File: src/rtl/debug_reg_dumper.sv
// debug_reg_dumper: walks the register-file debug port x0..x31 on request and
// streams each word MSB byte first as 8N1 UART bytes, preceded by SYNC_BYTE.
// Optional build macro: DUMP_PC_EN inserts the program counter word between the
// sync byte and x0.
module debug_reg_dumper #(
    parameter int unsigned CLKS_PER_BIT = 868,
    parameter logic [7:0]  SYNC_BYTE    = 8'hA5
) (
    input  logic        clk,
    input  logic        reset,
    input  logic        start,
    input  logic [31:0] Debug_out,
    input  logic [31:0] PC,
    output logic [4:0]  Debug_Source_select,
    output logic        tx,
    output logic        busy,
    output logic        done
);

    localparam int unsigned CntW = (CLKS_PER_BIT > 1) ? $clog2(CLKS_PER_BIT) : 1;
    localparam logic [CntW-1:0] CntMax = CntW'(CLKS_PER_BIT - 1);

    typedef enum logic [1:0] {StIdle, StStart, StData, StStop} state_e;

    state_e          state_q, state_d;
    logic [CntW-1:0] bit_cnt_q, bit_cnt_d;
    logic [2:0]      bit_idx_q, bit_idx_d;
    logic [1:0]      byte_idx_q, byte_idx_d;
    logic [4:0]      word_idx_q, word_idx_d;
    logic            sync_q, sync_d;      // current byte is the frame header
    logic [7:0]      byte_q, byte_d;      // byte on the wire
    logic [31:0]     word_q, word_d;      // snapshot of the word being sent
    logic [4:0]      sel_q, sel_d;
    logic            done_q, done_d;
    logic            bit_end;

`ifdef DUMP_PC_EN
    logic            pc_slot_q, pc_slot_d;
`else
    logic            unused_pc;
    assign unused_pc = ^PC;
`endif

    assign bit_end = (bit_cnt_q == CntMax);

    // Next-state: bit timing, byte sequencing and word capture
    always_comb begin
        state_d    = state_q;
        bit_cnt_d  = bit_cnt_q;
        bit_idx_d  = bit_idx_q;
        byte_idx_d = byte_idx_q;
        word_idx_d = word_idx_q;
        sync_d     = sync_q;
        byte_d     = byte_q;
        word_d     = word_q;
        sel_d      = sel_q;
        done_d     = 1'b0;
`ifdef DUMP_PC_EN
        pc_slot_d  = pc_slot_q;
`endif
        unique case (state_q)
            StIdle: begin
                if (start) begin
                    state_d    = StStart;
                    byte_d     = SYNC_BYTE;
                    sync_d     = 1'b1;
                    bit_cnt_d  = '0;
                    bit_idx_d  = '0;
                    byte_idx_d = '0;
                    word_idx_d = '0;
                end
            end
            StStart: begin
                if (bit_end) begin
                    bit_cnt_d = '0;
                    state_d   = StData;
                end else begin
                    bit_cnt_d = bit_cnt_q + 1'b1;
                end
            end
            StData: begin
                if (bit_end) begin
                    bit_cnt_d = '0;
                    if (bit_idx_q == 3'd7) begin
                        bit_idx_d = '0;
                        state_d   = StStop;
                        // Present the next word's index a full stop bit before capture
                        if (!sync_q && byte_idx_q == 2'd3 && word_idx_q != 5'd31
`ifdef DUMP_PC_EN
                            && !pc_slot_q
`endif
                        ) begin
                            sel_d = word_idx_q + 5'd1;
                        end
                    end else begin
                        bit_idx_d = bit_idx_q + 3'd1;
                    end
                end else begin
                    bit_cnt_d = bit_cnt_q + 1'b1;
                end
            end
            StStop: begin
                if (bit_end) begin
                    bit_cnt_d = '0;
                    state_d   = StStart;
                    if (sync_q) begin
                        sync_d = 1'b0;
`ifdef DUMP_PC_EN
                        pc_slot_d = 1'b1;
                        byte_d    = PC[31:24];
                        word_d    = PC;
`else
                        byte_d    = Debug_out[31:24];
                        word_d    = Debug_out;
`endif
                    end else if (byte_idx_q != 2'd3) begin
                        byte_idx_d = byte_idx_q + 2'd1;
                        case (byte_idx_q)
                            2'd0:    byte_d = word_q[23:16];
                            2'd1:    byte_d = word_q[15:8];
                            default: byte_d = word_q[7:0];
                        endcase
`ifdef DUMP_PC_EN
                    end else if (pc_slot_q) begin
                        pc_slot_d  = 1'b0;
                        byte_idx_d = '0;
                        byte_d     = Debug_out[31:24];
                        word_d     = Debug_out;
`endif
                    end else if (word_idx_q != 5'd31) begin
                        word_idx_d = word_idx_q + 5'd1;
                        byte_idx_d = '0;
                        byte_d     = Debug_out[31:24];
                        word_d     = Debug_out;
                    end else begin
                        state_d    = StIdle;
                        done_d     = 1'b1;
                        sel_d      = '0;
                        word_idx_d = '0;
                        byte_idx_d = '0;
                    end
                end else begin
                    bit_cnt_d = bit_cnt_q + 1'b1;
                end
            end
            default: state_d = StIdle;
        endcase
    end

    // Line driver: idle/stop high, start low, data LSB first
    always_comb begin
        tx = 1'b1;
        unique case (state_q)
            StStart: tx = 1'b0;
            StData:  tx = byte_q[bit_idx_q];
            default: tx = 1'b1;
        endcase
        busy                = (state_q != StIdle);
        done                = done_q;
        Debug_Source_select = sel_q;
    end

    // State register with synchronous reset
    always_ff @(posedge clk) begin
        if (reset) begin
            state_q    <= StIdle;
            bit_cnt_q  <= '0;
            bit_idx_q  <= '0;
            byte_idx_q <= '0;
            word_idx_q <= '0;
            sync_q     <= 1'b0;
            byte_q     <= '0;
            word_q     <= '0;
            sel_q      <= '0;
            done_q     <= 1'b0;
`ifdef DUMP_PC_EN
            pc_slot_q  <= 1'b0;
`endif
        end else begin
            state_q    <= state_d;
            bit_cnt_q  <= bit_cnt_d;
            bit_idx_q  <= bit_idx_d;
            byte_idx_q <= byte_idx_d;
            word_idx_q <= word_idx_d;
            sync_q     <= sync_d;
            byte_q     <= byte_d;
            word_q     <= word_d;
            sel_q      <= sel_d;
            done_q     <= done_d;
`ifdef DUMP_PC_EN
            pc_slot_q  <= pc_slot_d;
`endif
        end
    end

endmodule

File: config.mk
export PLATFORM = asap7
export DESIGN_NAME = debug_reg_dumper
export DESIGN_NICKNAME = d
export VERILOG_FILES = /design/src/rtl/debug_reg_dumper.sv
export SDC_FILE = /design/constraint.sdc
export NUM_CORES = 1
export LEC_CHECK = 0
export BUFFER_PORTS_ARGS = -buffer_cell BUFx2_ASAP7_75t_R
export CAP_MARGIN = 20
export CELL_PAD_IN_SITES_DETAIL_PLACEMENT = 0
export CELL_PAD_IN_SITES_GLOBAL_PLACEMENT = 1
export CORE_ASPECT_RATIO = 1.5
export CORE_MARGIN = 0.5
export CORE_UTILIZATION = 35
export CORNER = TC
export CTS_CLUSTER_DIAMETER = 8
export DETAILED_ROUTE_END_ITERATION = 7
export PLACE_DENSITY = 0.73
export SLEW_MARGIN = 20
export SYNTH_ARGS = -nofsm -noshare
export SYNTH_HDL_FRONTEND = slang
export SYNTH_SLANG_ARGS = --single-unit
File: constraint.sdc
# times in ps, capacitances in fF
create_clock -name clk -period 700 [get_ports clk]
set_clock_uncertainty 5 [all_clocks]
set_input_delay 35 -clock clk [delete_from_list [all_inputs] [get_ports clk]]
set_output_delay 35 -clock clk [all_outputs]
set_load 10 [all_outputs]
==> key figures, run 1 <==
Outcome
  – Status: completed

Min path
  – Hold Startpoint: reset
  – Cell count of the worst hold path: 2
  – Worst Hold Class: primary input to register

STA
  – Final hold violations: 0
  – Unrepaired setup endpoints after global routing: no
  – Final Slew Violations: 0
  – Fmax: about 2600 MHz
  – Max-slew headroom: between 50% and 60%
  – Final period utilization: 55.8%
  – Final setup TNS: 0 ps
  – Setup Viol. Count Final: 0
  – Worst-margin pin slew: 145 ps
  – Worst Slack Setup Final: approximately 310 ps
  – Fin crit period: 391 ps

Logic synthesis
  – Synthesized area per cell: approximately 0.12 sq um
  – Adder-Cell Fraction of Synth Area: 0%
  – Post-Syn Instances: 387
  – Post-Syn Nets: between 400 and 500
  – Largest family of logic cells by synthesized area: simple AND/OR/NAND/NOR gates
  – XOR/XNOR share of the synthesized area: approximately 1.3%
  – Ys Warns: 1
  – Yosys cell types: 32
  – Compound-Gate Fraction of Synth Area: 24.4%
  – Simple-gate share of the synthesized area: between 20% and 30%
  – Seq/Total Area, Yosys: about 37%
  – #FFs+latches synth: 61
  – Mapped Area: between 40 and 50 sq um

Worst setup path
  – Worst Setup EP: tx
  – Crit-path cells: INVx1 > AND2x2 > OA211x2 > INVx1 > OR3x1 > OA211x2 > BUFx2
  – Internal reg-to-reg setup slack: between 300 and 400 ps
  – Slowest stage delay, CP: approximately 79 ps
  – Arrival time worst endpoint: between 300 and 400 ps
  – Crit-path max FO: 8
  – CP startpoint kind: register
  – Critical path's slowest cell: DFFHQNx1
  – Worst setup EP type: output pin
  – R2R depth: 8
  – Worst reg2reg path startpoint: byte_idx_q[1]$_SDFFE_PP0P_
  – RR Endpoint: word_q[18]$_SDFFE_PP0P_
  – Worst Setup Path Type: register to output pin
  – Critical path data required time: 660 ps
  – Worst Setup SP: state_q[1]$_SDFFE_PP0P_

Placement
  – Port Buffers: 42
  – GP Congestion: 0.530
  – Hpwl dp: roughly 620 microns
  – Setup WS pre-CTS: 310 ps
  – Dpl cell area: around 52 sq um

Finish
  – Share of cells above drive strength 1: between 30% and 40%
  – NumNets Final: 510
  – End-of-flow core utilization: approximately two fifths
  – Register area: roughly 18 sq um
  – Post-Layout Inst Area: roughly 56 sq um
  – Area Growth Syn to Fin: 16.8%
  – Commonest cells after routing, fill and taps aside: 66 x BUFx2, 61 x DFFHQNx1, 47 x NAND2x1
  – Ant diodes: 0
  – Fill cell count: between 600 and 700
  – Commonest non-fill, non-tap cell in the layout: BUFx2
  – Area of the multi-input gates: roughly 26 sq um

Floorplanning
  – Cell row count: 52
  – Core Box Area: 133 sq um
  – DIE AREA: 162 sq um
  – Initial Utilization: 35.9%
  – IO Pins: 75
  – DIE HEIGHT: between 15 and 20 microns
  – Die X: between 10 and 15 microns

Routing
  – DRC viols: 0
  – Routed Antenna Nets: 0
  – Drt wl/cell: around 1.5 microns
  – Post-DR vias/cell: 6.24
  – Via count: 3444
  – DRT Wirelength: roughly 840 microns
  – Drt first pass iters: 3
  – 1st-iter DRT viols: 45

Pwr
  – P per Cell Area: between 3000 and 4000 mW/mm^2
  – VDD IR max: 925 uV
  – Leak: 0.0514 uW

GRT
  – Number of global-route vias before repair: between 3000 and 4000
  – Total Routing Usage GR: roughly 6.8%
  – First-pass GRT wire length: approximately 1400 microns
  – Global route overflow: 0
  – Largest net degree at the start of global routing: between 40 and 50

CTS
  – H-tree Lvls: 3
  – Worst skew pair latency: about 62 ps
  – TritonCTS clock tree: done
  – Reg clk slew, reported paths: 21 ps
  – Num CTS Buffers: 9
  – Clk buf depth: 2
  – Clock Tree Root: BUFx4
  – TritonCTS sink count: ~60
  – Post-CTS Setup Bufs: 0

Flow run
  – Maxcap violations: 0
-- cell families after synthesis --
family | Yosys count
buffers and inverters | 67
flip-flops | 61
AO/OA/AOI/OAI | 105
AND/OR/NAND/NOR | 150
XOR/XNOR | 4
-- power by group --
group	total (uW)	switching, uW	internal [uW]	leakage [uW]
Sequential	106	1.48	104	0.0134
Clock	86.9	37.7	49.2	0.00248
Combinational	18.3	8.78	9.48	0.0355
Total	211	47.9	163	0.0514
-- routing by layer --
metal	vias to the layer above	routed length [microns]	global-route usage (%)
M7	-	0	0
M6	0	0	0
M5	0	19	2.06
M4	25	40	2.26
M3	114	447	14.8
M2	1842	332	13.7
M1	1463	-	-
-- critical path: cells and delay by family (launching register included) --
family	cells	cell delay, ps
DFF	1	79
AOI/OAI and AO/OA	2	66
and+or+nand+nor	2	63
buffers and inverters	3	79
-- worst min path at each step --
stage | end | slack (ps)
3_5_place_dp | bit_cnt_q[9]$_SDFFE_PP0P_ | 47
3_3_place_gp | bit_cnt_q[9]$_SDFFE_PP0P_ | 46
5_1_grt | byte_idx_q[1]$_SDFFE_PP0P_ | 7
4_1_cts | word_idx_q[4]$_SDFFE_PP0P_ | 7
6_report | bit_cnt_q[1]$_SDFFE_PP0P_ | 8
2_1_floorplan | bit_cnt_q[9]$_SDFFE_PP0P_ | 45
-- synthesized netlist by cell type, drive strengths merged --
cell type | instances | share of area [%]
AND2 | 19 | 3.7
AND3 | 15 | 2.7
AND4 | 9 | 1.9
AND5 | 5 | 1.2
AO21 | 22 | 4.0
AO221 | 5 | 1.5
AO32 | 4 | 1.0
AOI21 | 6 | 1.5
AOI211 | 1 | 0.36
BUF | 25 | 4.6
DFFHQN | 61 | 37
INV | 42 | 3.8
NAND2 | 47 | 8.6
NOR2 | 23 | 4.2
OA21 | 15 | 3.2
OA211 | 42 | 10
OA221 | 1 | 0.49
OAI21 | 9 | 2.2
OR2 | 7 | 1.3
OR3 | 13 | 2.4
OR4 | 11 | 2.4
OR5 | 1 | 0.24
XNOR2 | 2 | 0.67
XOR2 | 2 | 0.67
-- per-stage QoR --
step	total power, uW	hold WS [ps]	std cells
after floorplan	122	45.2	387
after CTS	213	7.29	552
after global placement	126	46.5	510
final	211	8.49	552
after global routing	217	7.49	552
after detailed placement	126	46.6	512
-- sequential cells by signal (all words and copies together) (netlist names) --
| register | flops |
|---|---|
| Debug_Source_select | 5 |
| bit_cnt_q | 10 |
| bit_idx_q | 3 |
| byte_idx_q | 2 |
| byte_q | 8 |
| done | 1 |
| state_q | 2 |
| sync_q | 1 |
| word_idx_q | 5 |
| word_q | 24 |
-- cell type report --
class	count	area share [%]
clock buffers	15	3.36
well taps	104	5.41
inverters	42	3.28
repair buffers	70	9.42
multi-input cells	259	46.7
flip-flops and latches	61	31.7
clock inverters	1	0.130
-- repair_timing --
item                      4_1_cts  5_1_grt
hold endpoints to repair       24        0
hold buffers                   24        0
gates resized for setup         0        0
(Power assumes the default switching activity.)
==> run 2: changes to the inputs <==
- PLACE_DENSITY: 0.73 -> 0.75
- clock period: 700 -> 316 ps (I/O delays scaled with it)
==> run 2 against run 1 <==
Compared with the run above:
- utilization up 4.3 points
- total power rose to 2.5 times the previous value
- non-clock buffer count grew 59
- worst setup slack lost 310 ps
- flip-flop and latch count unchanged
- highest routed layer unchanged
==> key figures, run 2 (synthesized netlist as in run 1, its figures left out) <==
GRT
  – Total Routing Usage GR: 7.34% (+0.56 points)
  – Global route overflow: 0 (unchanged)
  – M4 GRT Util: 1.93% (-0.33 points)
  – Busiest grt layer: M3
  – First-pass GRT wire length: 1540 microns (+8.7%)
  – Largest net degree at the start of global routing: 33 (-33%)
  – Grt M2 use: 14.0% (+0.31 points)
  – Number of global-route vias before repair: 3685 (+9.3%)
  – Grt M3 use: 16.9% (+2.2 points)

Pwr
  – Clock power share: 46.2% (+5.0 points)
  – Internal Power: 415 uW (+150%)
  – Combinational share of power: 9.8% (+1.1 points)
  – Sw Ratio: 21.6% (-1.2 points)
  – Reg power frac: 44.0% (-6.1 points)
  – VDD IR max: 2660 uV (+190%)
  – Leak: 0.0605 uW (+18%)
  – P per Cell Area: 8560 mW/mm^2 (+130%)
  – Sw Pwr: 114 uW (+140%)

Finish
  – End-of-flow core utilization: 46.3% (+4.3 points)
  – Register area: 17.8 sq um (about the same)
  – Top flop regs: word_q x24, bit_cnt_q x10, byte_q x8
  – Area Growth Syn to Fin: 28.8%
  – Fill cell count: 698 (+1.0%)
  – Max reg flops: 24 (unchanged)
  – Largest register by flop count: word_q
  – Area of the multi-input gates: 26.4 sq um (+1.1%)
  – Ant diodes: 0 (unchanged)
  – Share of cells above drive strength 1: 47.3% (+7.6 points)
  – Commonest non-fill, non-tap cell in the layout: BUFx2
  – NumNets Final: 569 (+12%)
  – Layout Cells excl Fill: 611 (+11%)
  – Post-Layout Inst Area: 61.7 sq um (+10%)
  – Commonest cells after routing, fill and taps aside: 94 x BUFx2, 60 x DFFHQNx1, 46 x NAND2x1

Floorplanning
  – Die X: 10.6 microns (unchanged)
  – IO Pins: 75 (unchanged)
  – Cell row count: 52 (unchanged)
  – DIE AREA: 162 sq um (unchanged)
  – Initial Utilization: 35.9% (unchanged)
  – DIE HEIGHT: 15.3 microns (unchanged)
  – Core Box Area: 133 sq um (unchanged)

STA
  – Fmax: 3180 MHz
  – WHS: 2.18 ps (-6.31 ps)
  – Final hold violations: 0 (unchanged)
  – Fin crit period: roughly 310 ps
  – Max-slew headroom: 81.8% (+27 points)
  – Final Slew Violations: 0 (unchanged)
  – Worst-margin pin slew: 58.3 ps (-86.8 ps)
  – Setup Viol. Count Final: 0 (unchanged)
  – Unrepaired setup endpoints after global routing: yes
  – Final period utilization: slightly below 100%

Routing
  – DRC viols: 0 (unchanged)
  – Routed Antenna Nets: 0 (unchanged)
  – Drt wl/cell: 1.48 microns (-2.9%)
  – 1st-iter DRT viols: 95 (+110%)
  – Post-DR vias/cell: 6.09 (-2.5%)
  – Drt first pass iters: 2 (-1)
  – Via count: 3718 (+8.0%)
  – DRT Wirelength: 903 microns (+7.5%)

Worst setup path
  – Worst setup EP type: output pin
  – Worst Setup SP: bit_idx_q[0]$_SDFFE_PP0P_
  – Critical path data required time: 295 ps (-365 ps)
  – Arrival time worst endpoint: 293 ps (-57 ps)
  – Worst reg2reg path startpoint: word_idx_q[3]$_SDFFE_PP0P_
  – Crit-path max FO: 7 (-1)
  – Worst Setup Path Type: register to output pin
  – CP startpoint kind: register

Placement
  – GP Congestion: 0.523 (-1.3%)
  – Placed Cells: 537 (+4.9%)
  – Port Buffers: 42 (unchanged)
  – Hpwl dp: 667 microns (+7.2%)
  – Dpl cell area: 54.5 sq um (+4.1%)

CTS
  – Num CTS Buffers: 9 (unchanged)
  – H-tree Lvls: 3 (unchanged)
  – TritonCTS clock tree: done
  – Clk buf depth: 2 (unchanged)
  – Clock Tree Root: BUFx4
  – TritonCTS sink count: 61 (unchanged)
  – Reg clk slew, reported paths: 22 ps (+2 ps)
  – Worst skew pair latency: 63 ps (about the same)

Min path
  – Worst Hold Class: primary input to register
  – Hold Startpoint: start

Outcome
  – Status: completed

Flow run
  – Maxcap violations: 0 (unchanged)
==> run 2: changes by cell type in the layout (fill, tap and decap cells not counted) <==
cell | before | now
INVx3 | 1 | 2
AND2x4 | 2 | 3
BUFx3 | 2 | 32
AND2x2 | 17 | 16
NAND2x2 | 0 | 1
BUFx24 | 0 | 2
BUFx6f | 2 | 3
DFFHQNx2 | 0 | 1
NAND2x1 | 47 | 46
AND5x2 | 0 | 1
BUFx4f | 3 | 0
BUFx2 | 66 | 94
AND5x1 | 5 | 4
DFFHQNx1 | 61 | 60
==> run 2: worst max-delay path: stages (launching register included) <==
cell and delay [ps]:
DFFHQNx1 60, BUFx6f 25, NAND2x2 8, OA211x2 35, OR4x1 37, OA211x2 38, BUFx6f 25
==> run 2: cell type report <==
class / count / share of cell area [%]
clock buffers: 14 / 3.90
clock inverters: 2 / 0.236
well taps: 104 / 4.91
multi-input cells: 259 / 42.8
inverters: 42 / 2.98
repair buffers: 129 / 16.3
flip-flops and latches: 61 / 28.8
==> run 2: worst paths after layout <==
| path | cells after the start | slack [ps] | endpoint |
|---|---|---|---|
| hold reg to reg | 1 | 47 | bit_cnt_q[9]$_SDFFE_PP0P_ |
| hold / removal | 4 | 2 | state_q[0]$_SDFFE_PP0P_ |
| setup / recovery | 6 | 2 | tx |
| setup reg to reg | 6 | 14 | byte_q[2]$_SDFFE_PP0P_ |
==> run 2: metal layers <==
layer | part of all wire, % | wire [microns]
M2 | 37 | 332
M4 | 4.5 | 41
M3 | 56 | 508
M6 | 0 | 0
M7 | 0 | 0
M5 | 2.4 | 22
==> run 2: power groups by stage <==
stage	Clock, uW	Sequential (uW)	Combinational, uW
after floorplan	0	242	29.4
after global placement	0	242	39.2
after detailed placement	0	242	39.4
after CTS	247	232	51.3
after global routing	255	232	54.3
final	244	232	51.8
==> run 2: timing repair <==
action | 4_1_cts | 5_1_grt
pin swaps | 2 | 0
resized for setup | 7 | 2
hold endpoints to repair | 32 | 2
endpoints found under the setup margin | 1 | 2
setup buffers | 4 | 1
hold buffers | 51 | 2
==> run 2: stage by stage <==
step / setup WS (ps) / TNS (ps) / total power (uW)
2_1_floorplan: 2.10 / 0 / 271
3_3_place_gp: 16.5 / 0 / 282
3_5_place_dp: 15.9 / 0 / 282
4_1_cts: -0.111 / -0.111 / 531
5_1_grt: -8.26 / -8.26 / 542
6_report: 1.84 / 0 / 529
==> run 3: changes to the inputs <==
- PLACE_DENSITY: 0.75 -> 0.73
- clock period: 316 -> 340 ps (I/O delays scaled with it)
==> run 3 against run 2 <==
Compared with the run above:
- design area decreased by 4.2%
- final cell count decreased by 3.1%
- register-to-register slack improved by 7 ps
- via count decreased by 1.3%
- sequential share of layout area increased by 1.3 points
- clock power decreased by 36%
- non-clock buffer count decreased by 17
- total power decreased by 21%
- hold slack improved by 2.3 ps
- critical endpoint unchanged
- largest cell class unchanged
- largest power group is now registers
- highest routed layer unchanged
==> key figures, run 3 (synthesized netlist as in run 1, its figures left out) <==
Routing
  – Post-DR vias/cell: 6.20 (+1.9%)
  – DRT Wirelength: 888 microns (-1.7%)
  – Drt wl/cell: 1.50 microns (+1.5%)
  – DRC viols: 0 (unchanged)
  – 1st-iter DRT viols: 87 (-8.4%)
  – Routed Antenna Nets: 0 (unchanged)
  – Via count: 3670 (-1.3%)
  – Drt first pass iters: 2 (unchanged)

STA
  – Max-slew headroom: 73.3% (-8.5 points)
  – Final setup TNS: 0 ps (unchanged)
  – Setup Viol. Count Final: 0 (unchanged)
  – Final period utilization: just under 100%
  – Fin crit period: 328 ps
  – Final Slew Violations: 0 (unchanged)
  – Fmax: slightly above 3000 MHz
  – Worst Slack Setup Final: 12.1 ps (+10.3 ps)
  – Worst-margin pin slew: 85.4 ps (+27.1 ps)
  – Unrepaired setup endpoints after global routing: no
  – Final hold violations: 0 (unchanged)

GRT
  – Largest net degree at the start of global routing: 43 (+30%)
  – Global route overflow: 0 (unchanged)
  – Number of global-route vias before repair: 3546 (-3.8%)
  – First-pass GRT wire length: 1490 microns (-3.3%)
  – Total Routing Usage GR: 7.11% (-0.23 points)

Floorplanning
  – Initial Utilization: 35.9% (unchanged)
  – DIE HEIGHT: 15.3 microns (unchanged)
  – IO Pins: 75 (unchanged)
  – Die X: 10.6 microns (unchanged)
  – Core Box Area: 133 sq um (unchanged)
  – DIE AREA: 162 sq um (unchanged)
  – Cell row count: 52 (unchanged)

CTS
  – Clock Tree Root: BUFx4
  – H-tree Lvls: 3 (unchanged)
  – TritonCTS clock tree: done
  – Reg clk slew, reported paths: 20 ps (-3 ps)
  – TritonCTS sink count: 61 (unchanged)
  – Clk buf depth: 2 (unchanged)
  – Worst skew pair latency: 61 ps (-2 ps)
  – Num CTS Buffers: 9 (unchanged)

Pwr
  – VDD IR max: 1650 uV (-38%)
  – Sw Pwr: 94.3 uW (-17%)
  – Internal Power: 325 uW (-22%)
  – Reg power frac: 51.6% (+7.6 points)
  – Leak: 0.0562 uW (-7.1%)
  – P per Cell Area: 7090 mW/mm^2 (-17%)
  – Clock power share: 37.5% (-8.7 points)
  – Sw Ratio: 22.5% (+0.94 points)
  – Combinational share of power: 10.9% (+1.1 points)

Worst setup path
  – Critical path's slowest cell: DFFHQNx2
  – Worst setup EP type: output pin
  – Crit-path cells: INVx1 > AND2x2 > OA211x2 > INVx1 > OR3x1 > OA211x2 > BUFx3
  – Crit-path max FO: 7 (unchanged)
  – Arrival time worst endpoint: 306 ps (+12 ps)
  – CP startpoint kind: register
  – Slowest stage delay, CP: 64 ps (+4 ps)
  – Critical path data required time: 318 ps (+23 ps)
  – Worst Path Buf+Inv: 3 (+1)
  – Family with the most delay on the worst path: compound AO/OA/AOI/OAI gates
  – Worst Setup Path Type: register to output pin

Placement
  – Hpwl dp: 654 microns (-1.8%)
  – Port Buffers: 42 (unchanged)
  – GP Congestion: 0.529 (+1.2%)
  – Setup WS pre-CTS: 23.0 ps (+7.15 ps)
  – Dpl cell area: 53.6 sq um (-1.7%)

Finish
  – Commonest cells after routing, fill and taps aside: 91 x BUFx2, 58 x DFFHQNx1, 47 x NAND2x1
  – Ant diodes: 0 (unchanged)
  – Largest register by flop count: word_q
  – Share of cells above drive strength 1: 45.3% (-2.1 points)
  – Area Growth Syn to Fin: 23.3%
  – Commonest non-fill, non-tap cell in the layout: BUFx2
  – Post-Layout Inst Area: 59.1 sq um (-4.2%)
  – Max reg flops: 24 (unchanged)
  – Top flop regs: word_q x24, bit_cnt_q x10, byte_q x8
  – NumNets Final: 552 (-3.0%)

Outcome
  – Status: completed

Min path
  – Worst Hold Class: primary input to register

Flow run
  – Maxcap violations: 0 (unchanged)
run 3: worst paths after layout:
check | from | endpoint | slack [ps] | cells after the start
setup / recovery | state_q[1]$_SDFFE_PP0P_ | tx | 12 | 7
setup reg to reg | bit_cnt_q[1]$_SDFFE_PP0P_ | word_q[1]$_SDFFE_PP0P_ | 21 | 7
hold / removal | Debug_out[31] | byte_q[7]$_SDFFE_PP0P_ | 4 | 3
hold reg to reg | bit_cnt_q[9]$_SDFFE_PP0P_ | bit_cnt_q[9]$_SDFFE_PP0P_ | 47 | 1
run 3: per-stage QoR:
| stage | total power, uW | instances | util [%] | hold slack [ps] |
|---|---|---|---|---|
| floorplan | 252 | 387 | - | 31.4 |
| global placement | 260 | 526 | 40.1 | 46.4 |
| detailed placement | 261 | 526 | 40.1 | 47.0 |
| CTS | 422 | 591 | 44.2 | 2.19 |
| global route | 430 | 592 | 44.3 | 0.772 |
| finish | 419 | 592 | 44.3 | 4.49 |
run 3: area by class of cell:
cell class,instances,area [sq um]
Fill cell,687,74.3
Sequential cell,61,17.8
Clock buffer,14,1.63
Timing Repair Buffer,112,8.66
Multi-Input combinational cell,259,26.1
Inverter,42,1.84
Tap cell,104,3.03
run 3: tightest hold or removal path, cell delays in order:
cell,delay [ps]
BUFx2,15
OA211x2,29
OA21x2,23
run 3: timing repair:
| action | 4_1_cts | 5_1_grt |
|---|---|---|
| setup buffers | 2 | 1 |
| resized for setup | 3 | 1 |
| setup endpoints to repair | 1 | 1 |
| hold buffers | 49 | 0 |
| endpoints found under the hold margin | 29 | 0 |
run 3: power by group through the flow:
stage | clock network (uW) | registers, uW | logic (uW)
after detailed placement | 0 | 225 | 35.3
after global placement | 0 | 225 | 35.1
after global routing | 166 | 216 | 47.8
after floorplan | 0 | 225 | 27.3
final | 157 | 216 | 45.5
after CTS | 160 | 216 | 45.5
run 3: routing by layer:
metal	vias up	routed length [microns]	global-route usage [%]
M1	1545	-	-
M2	1962	333	13.7
M3	137	484	16.0
M4	26	47	1.86
M5	0	23	2.58
M6	0	0	0
M7	-	0	0
